===== src/rtl/fnd_scan_driver.sv =====
// fnd_scan_driver: binary-to-BCD conversion plus multiplexed active-low seven-segment scan.
// Optional feature: define FND_LEADING_ZERO_BLANK_EN to blank leading zero digits.
module fnd_scan_driver #(
    parameter int DIGITS  = 4,
    parameter int BIN_W   = 14,
    parameter int CLK_HZ  = 100_000_000,
    parameter int SCAN_HZ = 1000
) (
    input  logic              clk,
    input  logic              reset,
    input  logic [BIN_W-1:0]  binary_in,
    input  logic              load,
    input  logic [DIGITS-1:0] dp_in,
    output logic              busy,
    output logic              overflow,
    output logic [7:0]        seg,
    output logic [DIGITS-1:0] an
);
    localparam int TICK = CLK_HZ / SCAN_HZ;
    localparam int TW   = $clog2(TICK);
    localparam int IW   = DIGITS > 1 ? $clog2(DIGITS) : 1;
    localparam int CW   = $clog2(BIN_W + 1);
    localparam int BW   = 4 * DIGITS;

    function automatic logic [63:0] pow10(input int n);
        logic [63:0] p = 64'd1;
        for (int i = 0; i < n; i++) p = p * 64'd10;
        return p;
    endfunction

    localparam logic [63:0] MAX_VAL = pow10(DIGITS) - 64'd1;

    function automatic logic [6:0] glyph(input logic [3:0] n);
        case (n)
            4'd0: return 7'h40;
            4'd1: return 7'h79;
            4'd2: return 7'h24;
            4'd3: return 7'h30;
            4'd4: return 7'h19;
            4'd5: return 7'h12;
            4'd6: return 7'h02;
            4'd7: return 7'h78;
            4'd8: return 7'h00;
            4'd9: return 7'h10;
            default: return 7'h7F;
        endcase
    endfunction

    typedef enum logic [1:0] {IDLE, SHIFT, COMMIT} state_t;

    state_t            state_q, state_d;
    logic [BIN_W-1:0]  bin_q, bin_d;
    logic [BW-1:0]     bcd_q, bcd_d, adj;
    logic [CW-1:0]     cnt_q, cnt_d;
    logic              pend_q, pend_d;
    logic              ovf_q, ovf_d;
    logic [BW-1:0]     disp_q, disp_d;
    logic              busy_q, busy_d;
    logic [TW-1:0]     tick_q, tick_d;
    logic [IW-1:0]     idx_q, idx_d;
    logic [7:0]        seg_q, seg_d;
    logic [DIGITS-1:0] an_q, an_d;
    logic              wrap, blank;
    logic [3:0]        nib;
    logic [6:0]        pattern;

    assign busy     = busy_q;
    assign overflow = ovf_q;
    assign seg      = seg_q;
    assign an       = an_q;

    // Double-dabble engine: capture on load, one add-3/shift step per cycle, then commit atomically.
    always_comb begin
        state_d = state_q;
        bin_d   = bin_q;
        bcd_d   = bcd_q;
        cnt_d   = cnt_q;
        pend_d  = pend_q;
        ovf_d   = ovf_q;
        disp_d  = disp_q;
        for (int i = 0; i < DIGITS; i++)
            adj[4*i +: 4] = bcd_q[4*i +: 4] >= 4'd5 ? bcd_q[4*i +: 4] + 4'd3 : bcd_q[4*i +: 4];
        case (state_q)
            IDLE: if (load) begin
                bin_d   = binary_in;
                bcd_d   = '0;
                cnt_d   = CW'(BIN_W);
                pend_d  = 64'(binary_in) > MAX_VAL;
                state_d = SHIFT;
            end
            SHIFT: begin
                bcd_d   = {adj[BW-2:0], bin_q[BIN_W-1]};
                bin_d   = {bin_q[BIN_W-2:0], 1'b0};
                cnt_d   = cnt_q - CW'(1);
                state_d = cnt_q == CW'(1) ? COMMIT : SHIFT;
            end
            COMMIT: begin
                disp_d  = bcd_q;
                ovf_d   = pend_q;
                state_d = IDLE;
            end
            default: state_d = IDLE;
        endcase
        busy_d = state_d != IDLE;
    end

`ifdef FND_LEADING_ZERO_BLANK_EN
    logic [DIGITS-1:0] zero_from;
    logic              z;
    // zero_from[i] is set when digit i and every digit above it are zero.
    always_comb begin
        z = 1'b1;
        for (int i = DIGITS - 1; i >= 0; i--) begin
            z = z & (disp_q[4*i +: 4] == 4'd0);
            zero_from[i] = z;
        end
        blank = idx_q != '0 && zero_from[idx_q];
    end
`else
    assign blank = 1'b0;
`endif

    // Scan timing: each tick wrap lights the digit at idx_q, using the display value before any same-edge commit.
    always_comb begin
        wrap    = tick_q == TW'(TICK - 1);
        nib     = disp_q[4*idx_q +: 4];
        pattern = ovf_q ? 7'h3F : blank ? 7'h7F : glyph(nib);
        tick_d  = wrap ? '0 : tick_q + TW'(1);
        idx_d   = wrap ? (idx_q == IW'(DIGITS - 1) ? '0 : idx_q + IW'(1)) : idx_q;
        seg_d   = wrap ? {~dp_in[idx_q], pattern} : seg_q;
        an_d    = wrap ? ~(DIGITS'(1) << idx_q) : an_q;
    end

    // All state and registered outputs, asynchronously cleared.
    always_ff @(posedge clk or posedge reset) begin
        if (reset) begin
            state_q <= IDLE;
            bin_q   <= '0;
            bcd_q   <= '0;
            cnt_q   <= '0;
            pend_q  <= 1'b0;
            ovf_q   <= 1'b0;
            disp_q  <= '0;
            busy_q  <= 1'b0;
            tick_q  <= '0;
            idx_q   <= '0;
            seg_q   <= 8'hFF;
            an_q    <= '1;
        end else begin
            state_q <= state_d;
            bin_q   <= bin_d;
            bcd_q   <= bcd_d;
            cnt_q   <= cnt_d;
            pend_q  <= pend_d;
            ovf_q   <= ovf_d;
            disp_q  <= disp_d;
            busy_q  <= busy_d;
            tick_q  <= tick_d;
            idx_q   <= idx_d;
            seg_q   <= seg_d;
            an_q    <= an_d;
        end
    end
endmodule


===== config.mk =====
export PLATFORM = asap7
export DESIGN_NAME = fnd_scan_driver
export DESIGN_NICKNAME = d
export VERILOG_FILES = /design/src/rtl/fnd_scan_driver.sv
export SDC_FILE = /design/constraint.sdc
export NUM_CORES = 1
export LEC_CHECK = 0
export ABC_AREA = 1
export BUFFER_PORTS_ARGS = -buffer_cell BUFx2_ASAP7_75t_R
export CORE_MARGIN = 1
export CORE_UTILIZATION = 55
export CORNER = TC
export CTS_BUF_LIST = BUFx8_ASAP7_75t_R
export DETAILED_ROUTE_END_ITERATION = 8
export PLACE_DENSITY_LB_ADDON = 0.15
export SLEW_MARGIN = 30
export SYNTH_ARGS = -nofsm -noshare
export SYNTH_HDL_FRONTEND = slang
export SYNTH_SLANG_ARGS = --single-unit

===== constraint.sdc =====
# times in ps, capacitances in fF
create_clock -name clk -period 550 [get_ports clk]
set_clock_uncertainty 20 [all_clocks]
set_input_delay 110 -clock clk [delete_from_list [all_inputs] [get_ports clk]]
set_output_delay 110 -clock clk [all_outputs]
set_load 2 [all_outputs]

==> metrics.txt, run 1 <==
status=finished, final reports clean; hpwl dp=a little over 800 um; Die ar.=174 um^2; setup violators final=0; # Max-Cap Violations=0; worst hold slack=roughly 38 ps; peak supply drop=4.02 mV; remaining antenna violation count=0; GRT overflow=0; Synth Warn #=1; Gate power share=between 40% and 50%; Clock Root Buffer=BUFx8; TritonCTS Buffers=9; later-pin clock latency in the skew report=54 ps; RSZ-0062 raised after global routing=no; ant diodes=0; Top Ports=35; placer congestion estimate=around 0.53; Rows=~40; CORE AREA=123 um^2; Crit Path Class=flip-flop to flip-flop; Distinct cells, synth=30; Via density=about 6.3; Buffers on Ports=34; layout cell share with drive strength beyond 1=a little over a fifth; Yosys reg bits=86; Seq/Total Area, Yosys=a little under half; WP data required=roughly 570 ps; vias in the first global route=4298; Int Pwr=between 400 and 500 uW; GRT Util Overall=between 8 and 9%; Finished Cell Area=about 79 um^2; initial core utilization=a little under three fifths; clock slew seen by the registers of the worst setup and hold paths=between 15 and 20 ps; # resized after CTS=0; Seq pwr share=a little under two fifths; Post-layout nets=~640; Die Wd=about 13 um; Pre-antenna DRT Iters=4; TritonCTS clock tree=built; WL per Instance=approximately 1.6 um; WP data arrival=354 ps; Cell Area, Placed=between 70 and 80 um^2; H-tree Lvls=3; pwr/cell area=roughly 8800 nW/um^2; Sw Ratio=37.4%; Pins Over Slew Limit=0; Worst Hold Class=flip-flop to flip-flop; Slew HR=a little over two fifths; Fmax=around 3000 MHz; Setup crit end kind=flip-flop; startpoint type of the worst setup path=flip-flop; setup TNS=0 ps; Core Util, Final=around 64%; first-pass GRT wire length=1890 um; largest net degree at the start of global routing=46; Syn Inst Count=493; Net Switching=between 200 and 300 uW; Final Cycle Share=between 60% and 70%; Cell Area, Synth=~69 um^2; Leak Pwr=~55 nW; Detailed Route WL=between 1000 and 1500 um; vias=roughly 4.4k; Fin. Hold Viols=0; worst slew pin tran=between 150 and 200 ps; crit path max fanout=12; Die Ht=approximately 13 um; clock buffer depth=2; Post-CTS Hold Buffers=0; # Post-CTS Setup Buffers=0; DRC errors left=0; clock group share of total power=around 18%; Area Overhead vs Synth=14.7%; Mean Syn Cell Area=between 0.1 and 0.15 um^2; post-layout min period=roughly 340 ps; drt initial violations=106; CTS Sinks=between 80 and 90
through the flow:
stage	total power, mW	setup slack [ps]	instances
2_1_floorplan	0.542	72.6	578
3_3_place_gp	0.566	183	683
3_5_place_dp	0.571	206	686
4_1_cts	0.697	208	701
5_1_grt	0.723	194	701
6_report	0.695	211	701
state kept, by name, summed over array words and instances, names as in the netlist:
register  flops
pend_q        1
tick_q       17
state_q       2
overflow      1
seg           8
idx_q         2
cnt_q         4
bin_q        14
an            4
disp_q       16
bcd_q        16
busy          1
power by group through the flow:
stage / combinational (mW) / clock (mW) / sequential, mW
finish: 0.306 / 0.126 / 0.262
global route: 0.323 / 0.135 / 0.265
CTS: 0.306 / 0.129 / 0.262
detailed placement: 0.305 / 0 / 0.266
global placement: 0.301 / 0 / 0.265
floorplan: 0.282 / 0 / 0.260
cells in the final DEF, fill, tap and decap left out, types with 5 or more instances in the layout:
cell type	synthesis	layout
INVx2	5	9
AND3x1	13	13
BUFx8	0	10
TIEHIx1	1	86
OAI22x1	8	8
AOI21x1	23	23
XOR2x2	14	14
OA21x2	30	30
NAND2x1	45	45
NOR2x2	9	9
NOR2x1	40	40
INVx1	87	86
OAI21x1	11	11
AO21x1	51	51
OR3x1	8	8
BUFx3	5	5
AND2x2	14	14
BUFx2	10	34
AO32x1	8	8
DFFASRHQNx1	86	86
critical path, stage by stage, from the launching register on:
cell	delay (ps)
DFFASRHQNx1	115
INVx2	54
AOI21x1	35
NOR2x2	21
AOI21x1	27
NOR2x2	28
AOI21x1	16
path summary, 6_finish.rpt:
path | from | endpoint | slack (ps) | cells after the start
max | idx_q[1] | seg[1] | 211 | 6
min | an[3] | an[3] | 38 | 1
max reg2reg | idx_q[1] | seg[1] | 211 | 6
min reg2reg | an[3] | an[3] | 38 | 1
max in group asynchronous | reset | pend_q | 303 | 3
min in group asynchronous | reset | disp_q[10] | 58 | 2
area by class of cell:
| class | instances | area [um^2] |
|---|---|---|
| Inverter | 93 | 4.27 |
| Tie cell | 86 | 3.76 |
| Fill cell | 651 | 44.0 |
| Clock buffer | 10 | 1.75 |
| Sequential cell | 86 | 32.6 |
| Clock inverter | 5 | 0.306 |
| Tap cell | 82 | 2.39 |
| Timing Repair Buffer | 42 | 3.35 |
| Multi-Input combinational cell | 297 | 30.7 |
metal layers:
layer	GRT usage (%)	routed length (um)	vias up
M3	16.7	560	198
M1	-	-	1743
M4	2.06	83	20
M2	18.6	424	2466
M6	0	0	0
M5	2.98	25	0
M7	0	0	-
Yosys cell counts:
library cell	n	area share, %
INVx1	87	5.5
DFFASRHQNx1	86	47
AO21x1	51	6.5
NAND2x1	45	5.7
NOR2x1	40	5.1
OA21x2	30	4.4
AOI21x1	23	3.9
AND2x2	14	1.8
XOR2x2	14	3.3
AND3x1	13	1.6
OAI21x1	11	1.9
BUFx2	10	1.1
NOR2x2	9	1.9
AO32x1	8	1.4
OAI22x1	8	1.7
OR3x1	8	1.0
BUFx3	5	0.63
INVx2	5	0.42
AO22x1	4	0.76
AOI22x1	4	0.85
OR4x1	4	0.59
AND4x1	3	0.44
NAND2x2	3	0.63
NAND3x1	2	0.46
AND5x1	1	0.17
AOI211x1	1	0.25
BUFx12f	1	0.38
INVx8	1	0.21
NOR3x1	1	0.23
TIEHIx1	1	0.063
cell families after synthesis:
| kind of cell | Yosys count | synth area share, % |
|---|---|---|
| xor+xnor | 14 | 3.25 |
| flops | 86 | 47.3 |
| compound gates | 140 | 21.6 |
| simple gates | 143 | 19.7 |
| other cells | 1 | 0.0634 |
| buf+inv | 109 | 8.22 |
(Power assumes the default switching activity.)
==> run 2, diff against run 1 <==
==> constraint.sdc (replaced) <==
# times in ps, capacitances in fF
create_clock -name clk -period 290 [get_ports clk]
set_clock_uncertainty 20 [all_clocks]
set_input_delay 58 -clock clk [delete_from_list [all_inputs] [get_ports clk]]
set_output_delay 58 -clock clk [all_outputs]
set_load 2 [all_outputs]
==> run 2 against run 1 <==
Die area did not move. Highest routed layer unchanged. Cell count is 1.3% higher. Routed wire length increased by 2.9%. Sequential power increased by 89%. Largest cell class unchanged.
==> metrics.txt, run 2 (synthesis gave the netlist of run 1 again) <==
Worst Path Buf+Inv=2 (was 1); max reg flops=17 (unchanged); TritonCTS Buffers=9 (unchanged); # resized after CTS=0 (unchanged); startpoint type of the worst setup path=flip-flop (unchanged); Final Power=1.35 mW (was 695 uW); Slew HR=60.0% (was 42.3%); largest net degree at the start of global routing=36 (was 46); first-pass GRT wire length=1940 um (was 1890 um); GRT Util Overall=8.37% (was 8.19%); GRT overflow=0 (unchanged); CP max-delay cell=DFFASRHQNx1 (unchanged); WL per Instance=1.59 um (was 1.56 um); largest delay contributor family on the critical path=simple AND/OR/NAND/NOR gates (was flip-flops); Fin. Hold Viols=0 (unchanged); vias=4544 (was 4427); Top Ports=35 (unchanged); register-to-register setup slack=4 ps (was 211 ps); CP Cell Sequence=BUFx6f, NOR2x2, INVx1, AOI21x1, NOR2x1, AOI21x1, NOR2x2, AOI21x1 (was INVx2, AOI21x1, NOR2x2, AOI21x1, NOR2x2, AOI21x1); register bank with the most flops=tick_q (unchanged); WP data required=305 ps (was 565 ps); peak supply drop=9.71 mV (was 4.02 mV); Largest regs=tick_q (17), bcd_q (16), disp_q (16) (unchanged); CP max stage delay=65 ps (was 115 ps); initial core utilization=56.0% (unchanged); clock slew seen by the registers of the worst setup and hold paths=16 ps (about the same); Post-CTS Hold Buffers=0 (unchanged); hpwl dp=844 um (was 810 um); layout cell share with drive strength beyond 1=22.8% (was 21.6%); H-tree Lvls=3 (unchanged); Leak Pwr=56.8 nW (was 54.7 nW); Via density=6.40 (was 6.32); Clock Root Buffer=BUFx8 (unchanged); most frequent cells in the layout=INVx1, DFFASRHQNx1, TIEHIx1, AO21x1, NAND2x1 (unchanged); Die Ht=13.2 um (unchanged); vias in the first global route=4279 (was 4298); Crit Path Class=flip-flop to flip-flop (unchanged); worst setup margin=3.54 ps (was 211 ps); most used cell, CP=AOI21x1 (unchanged); placer congestion estimate=0.571 (was 0.532); DP Worst Slack=3.06 ps (was 206 ps); CTS Sinks=86 (unchanged); Setup crit end kind=flip-flop (unchanged); RSZ-0062 raised after global routing=yes (was no); crit path max fanout=17 (was 12); clock buffer depth=2 (unchanged); M3 wire length=577 um (was 560 um); Cell Area, Placed=78.0 um^2 (was 77.1 um^2); Final Cycle Share=98.8% (was 61.5%); Pins Over Slew Limit=0 (unchanged); Rows=41 (unchanged); Post-layout nets=645 (was 636); Worst Hold Class=input pin to flip-flop (was flip-flop to flip-flop); pwr/cell area=16800 nW/um^2 (was 8780 nW/um^2); Area Overhead vs Synth=16.4% (was 14.7%); drt initial violations=76 (was 106); status=finished, final reports clean (unchanged); setup TNS=0 ps (unchanged); remaining antenna violation count=0 (unchanged); Die Wd=13.2 um (unchanged); ant diodes=0 (unchanged); DRC errors left=0 (unchanged); CORE AREA=123 um^2 (unchanged); Buffers on Ports=34 (unchanged); Detailed Route WL=1130 um (was 1090 um); # Max-Cap Violations=0 (unchanged); setup violators final=0 (unchanged); WL M4=68 um (was 83 um); Pre-antenna DRT Iters=3 (was 4); later-pin clock latency in the skew report=55 ps (was 54 ps); Core Util, Final=65.2% (was 64.2%); Die ar.=174 um^2 (unchanged); Finished Cell Area=80.3 um^2 (was 79.1 um^2); M2 WL=451 um (was 424 um); # Post-CTS Setup Buffers=0 (unchanged); post-layout min period=286 ps (was 339 ps); WP data arrival=302 ps (was 354 ps); worst slew pin tran=128 ps (was 185 ps); TritonCTS clock tree=built (unchanged); Fmax=3490 MHz (was 2950 MHz)
[run 2: changes by cell type in the layout (fill, tap and decap cells not counted), sizes merged]
cell / change
BUF: +11
INV: -2
[run 2: worst paths after layout]
path | to | cells past startpoint | from
setup / recovery | seg[1] | 8 | idx_q[0]
hold / removal | bin_q[0] | 2 | binary_in[0]
setup reg to reg | seg[1] | 8 | idx_q[0]
hold reg to reg | an[0] | 1 | an[0]
max in group asynchronous | bcd_q[13] | 3 | reset
min in group asynchronous | tick_q[2] | 2 | reset
[run 2: area by class of cell]
type,count,area (um^2)
inverter,93,4.27
multi-input combinational,297,30.7
clock buffer,12,2.10
tap,82,2.39
fill,678,42.9
clock inverter,3,0.219
timing repair buffer,51,4.26
sequential,86,32.6
tie,86,3.76
[run 2: stage by stage]
step | hold WS [ps] | cells
2_1_floorplan | 34.9 | 578
3_3_place_gp | 36.2 | 695
3_5_place_dp | 37.0 | 695
4_1_cts | 2.18 | 710
5_1_grt | 0.873 | 710
6_report | 3.62 | 710
[run 2: power breakdown]
group | switching, mW | internal (mW) | total [mW]
clock | 0.120 | 0.144 | 0.264
combinational | 0.302 | 0.291 | 0.593
sequential | 0.0749 | 0.420 | 0.495
total | 0.497 | 0.855 | 1.35
[run 2: per-layer routing]
metal	vias to the layer above	track usage, %	part of all wire (%)
M4	26	1.85	6.0
M5	0	2.81	2.6
M6	0	0	0
M2	2580	19.7	40
M7	-	0	0
M3	177	16.8	51
M1	1761	-	-
==> run 3, diff against run 2 <==
--- a/config.mk
+++ b/config.mk
@@ -10,7 +10,6 @@
 export CORE_MARGIN = 1
 export CORE_UTILIZATION = 55
 export CORNER = TC
-export CTS_BUF_LIST = BUFx8_ASAP7_75t_R
 export DETAILED_ROUTE_END_ITERATION = 8
 export PLACE_DENSITY_LB_ADDON = 0.15
 export SLEW_MARGIN = 30
==> run 3 against run 2 <==
Final area decreased by 0.45%. Combinational power increased by 0.7%. Via count rose by 0.95%. Die area unchanged. Largest power group unchanged. Register-to-register slack got worse by 2 ps. Utilization is 0.30 points lower. Fmax fell by 0.70%. Clock power shrank 20%. First-iteration DRC count increased by 5.3%. Cell count rose by 0.56%.
==> metrics.txt, run 3 (synthesis gave the netlist of run 1 again) <==
Worst Path Buf+Inv=2 (unchanged); # Max-Cap Violations=0 (unchanged); ant diodes=0 (unchanged); Fmax=3470 MHz (was 3490 MHz); worst hold slack=5.69 ps (was 3.62 ps); setup violators final=0 (unchanged); register-to-register setup slack=2 ps (was 4 ps); origin of the critical flop-to-flop path=idx_q[0] (unchanged); remaining antenna violation count=0 (unchanged); Die Wd=13.2 um (unchanged); Reg2Reg Depth=8 (unchanged); Detailed Route WL=1130 um (about the same); TritonCTS clock tree=built (unchanged); Final Power=1.30 mW (was 1.35 mW); Die Ht=13.2 um (unchanged); Via density=6.42 (was 6.40); pwr/cell area=16300 nW/um^2 (was 16800 nW/um^2); CTS Sinks=86 (unchanged); Clock Root Buffer=BUFx4 (was BUFx8); vias in the first global route=4326 (was 4279); startpoint type of the worst setup path=flip-flop (unchanged); post-layout min period=288 ps (was 286 ps); CORE AREA=123 um^2 (unchanged); WP data required=316 ps (was 305 ps); Layout fillers=684 (was 678); crit path max fanout=17 (unchanged); WP data arrival=315 ps (was 302 ps); Setup crit end kind=flip-flop (unchanged); CP max-delay cell=DFFASRHQNx1 (unchanged); initial core utilization=56.0% (unchanged); Area Overhead vs Synth=15.8% (was 16.4%); worst slew pin tran=128 ps (about the same); hpwl dp=844 um (unchanged); Buffers on Ports=34 (unchanged); Fin. Hold Viols=0 (unchanged); Crit Path Class=flip-flop to flip-flop (unchanged); peak supply drop=9.20 mV (was 9.71 mV); GRT Util Overall=8.38% (was 8.37%); most frequent cells in the layout=INVx1, DFFASRHQNx1, TIEHIx1, AO21x1, NAND2x1 (unchanged); register bank with the most flops=tick_q (unchanged); Largest regs=tick_q (17), bcd_q (16), disp_q (16) (unchanged); CP max stage delay=68 ps (was 65 ps); hold wc startpoint=binary_in[2] (was binary_in[0]); vias=4587 (was 4544); WL per Instance=1.59 um (about the same); CP Cell Sequence=BUFx6f, NOR2x2, INVx1, AOI21x1, NOR2x1, AOI21x1, NOR2x2, AOI21x1 (unchanged); largest delay contributor family on the critical path=simple AND/OR/NAND/NOR gates (unchanged); Pins Over Slew Limit=0 (unchanged); Rows=41 (unchanged); Top Ports=35 (unchanged); GRT overflow=0 (unchanged); RSZ-0062 raised after global routing=yes (unchanged); layout cell share with drive strength beyond 1=23.3% (was 22.8%); status=finished, final reports clean (unchanged); later-pin clock latency in the skew report=64 ps (was 55 ps); Slew HR=59.9% (was 60.0%); placer congestion estimate=0.571 (unchanged); Worst Hold Class=input pin to flip-flop (unchanged); TritonCTS Buffers=9 (unchanged); Pre-antenna DRT Iters=2 (was 3); first-pass GRT wire length=1950 um (was 1940 um); Leak Pwr=56.1 nW (was 56.8 nW); largest net degree at the start of global routing=36 (unchanged); most used cell, CP=AOI21x1 (unchanged); DRC errors left=0 (unchanged); drt initial violations=80 (was 76); Min-Delay Path Depth=3 (was 2); reg2reg end=seg[1] (unchanged); Final Cycle Share=99.5% (was 98.8%); clock slew seen by the registers of the worst setup and hold paths=25 ps (was 16 ps); max reg flops=17 (unchanged); Die ar.=174 um^2 (unchanged); Post-layout nets=649 (was 645); Worst Hold Path EP=bin_q[2] (was bin_q[0]); clock buffer depth=2 (unchanged); H-tree Lvls=3 (unchanged)
[run 3: cell types whose count changed in the layout (fill, tap and decap cells not counted)]
| cell | delta |
|---|---|
| BUFx8 | -9 |
| BUFx2 | +4 |
| BUFx4 | +9 |
[run 3: repair_timing]
| item | CTS | global route |
|---|---|---|
| endpoints found under the hold margin | 22 | 0 |
| setup endpoints to repair | 0 | 6 |
| gates resized for setup | 0 | 0 |
| setup buffers | 0 | 0 |
| hold buffers | 4 | 0 |
[run 3: cell type report]
cell class / instances / area (um^2) / area share [%]
timing repair buffer: 55 / 4.55 / 5.69
clock buffer: 12 / 1.44 / 1.81
tie: 86 / 3.76 / 4.71
sequential: 86 / 32.6 / 40.8
inverter: 93 / 4.27 / 5.35
clock inverter: 3 / 0.219 / 0.274
multi-input combinational: 297 / 30.7 / 38.4
tap: 82 / 2.39 / 2.99
[run 3: power by group]
group	switching, mW	internal (mW)
logic	0.304	0.293
clock network	0.115	0.0945
registers	0.0748	0.418
[run 3: worst reg2reg max path, stage delays in order (launching register included)]
cell and delay, ps:
DFFASRHQNx1 68, BUFx6f 35, NOR2x2 27, INVx1 12, AOI21x1 15, NOR2x1 23
AOI21x1 26, NOR2x2 28, AOI21x1 17
[run 3: worst max-delay path by stage]
stage / startpoint / to / slack, ps / cells past startpoint
floorplan: idx_q[0] / seg[1] / 21 / 8
global placement: idx_q[0] / seg[1] / 11 / 8
detailed placement: idx_q[0] / seg[1] / 3 / 8
CTS: idx_q[0] / seg[1] / 4 / 8
global route: idx_q[0] / seg[4] / -8 / 8
finish: idx_q[0] / seg[1] / 2 / 8
[run 3: through the flow]
| step | setup WS [ps] | utilization, % | cell area [um^2] | std cells | setup TNS [ps] |
|---|---|---|---|---|---|
| after CTS | 4.27 | 64.9 | 79.9 | 714 | 0 |
| after global routing | -7.96 | 64.9 | 79.9 | 714 | -38.2 |
| after global placement | 11.4 | 63.3 | 78.0 | 695 | 0 |
| final | 1.51 | 64.9 | 79.9 | 714 | 0 |
| after floorplan | 20.8 | - | 72.7 | 578 | 0 |
| after detailed placement | 3.06 | 63.3 | 78.0 | 695 | 0 |
[run 3: routing by layer]
metal | share of wire (%) | vias to the layer above | routed length, um | GRT usage, %
M7 | 0 | - | 0 | 0
M1 | - | 1769 | - | -
M3 | 51 | 183 | 581 | 16.9
M4 | 6.2 | 25 | 70 | 1.79
M5 | 2.6 | 0 | 29 | 2.88
M2 | 40 | 2610 | 451 | 19.6
M6 | 0 | 0 | 0 | 0
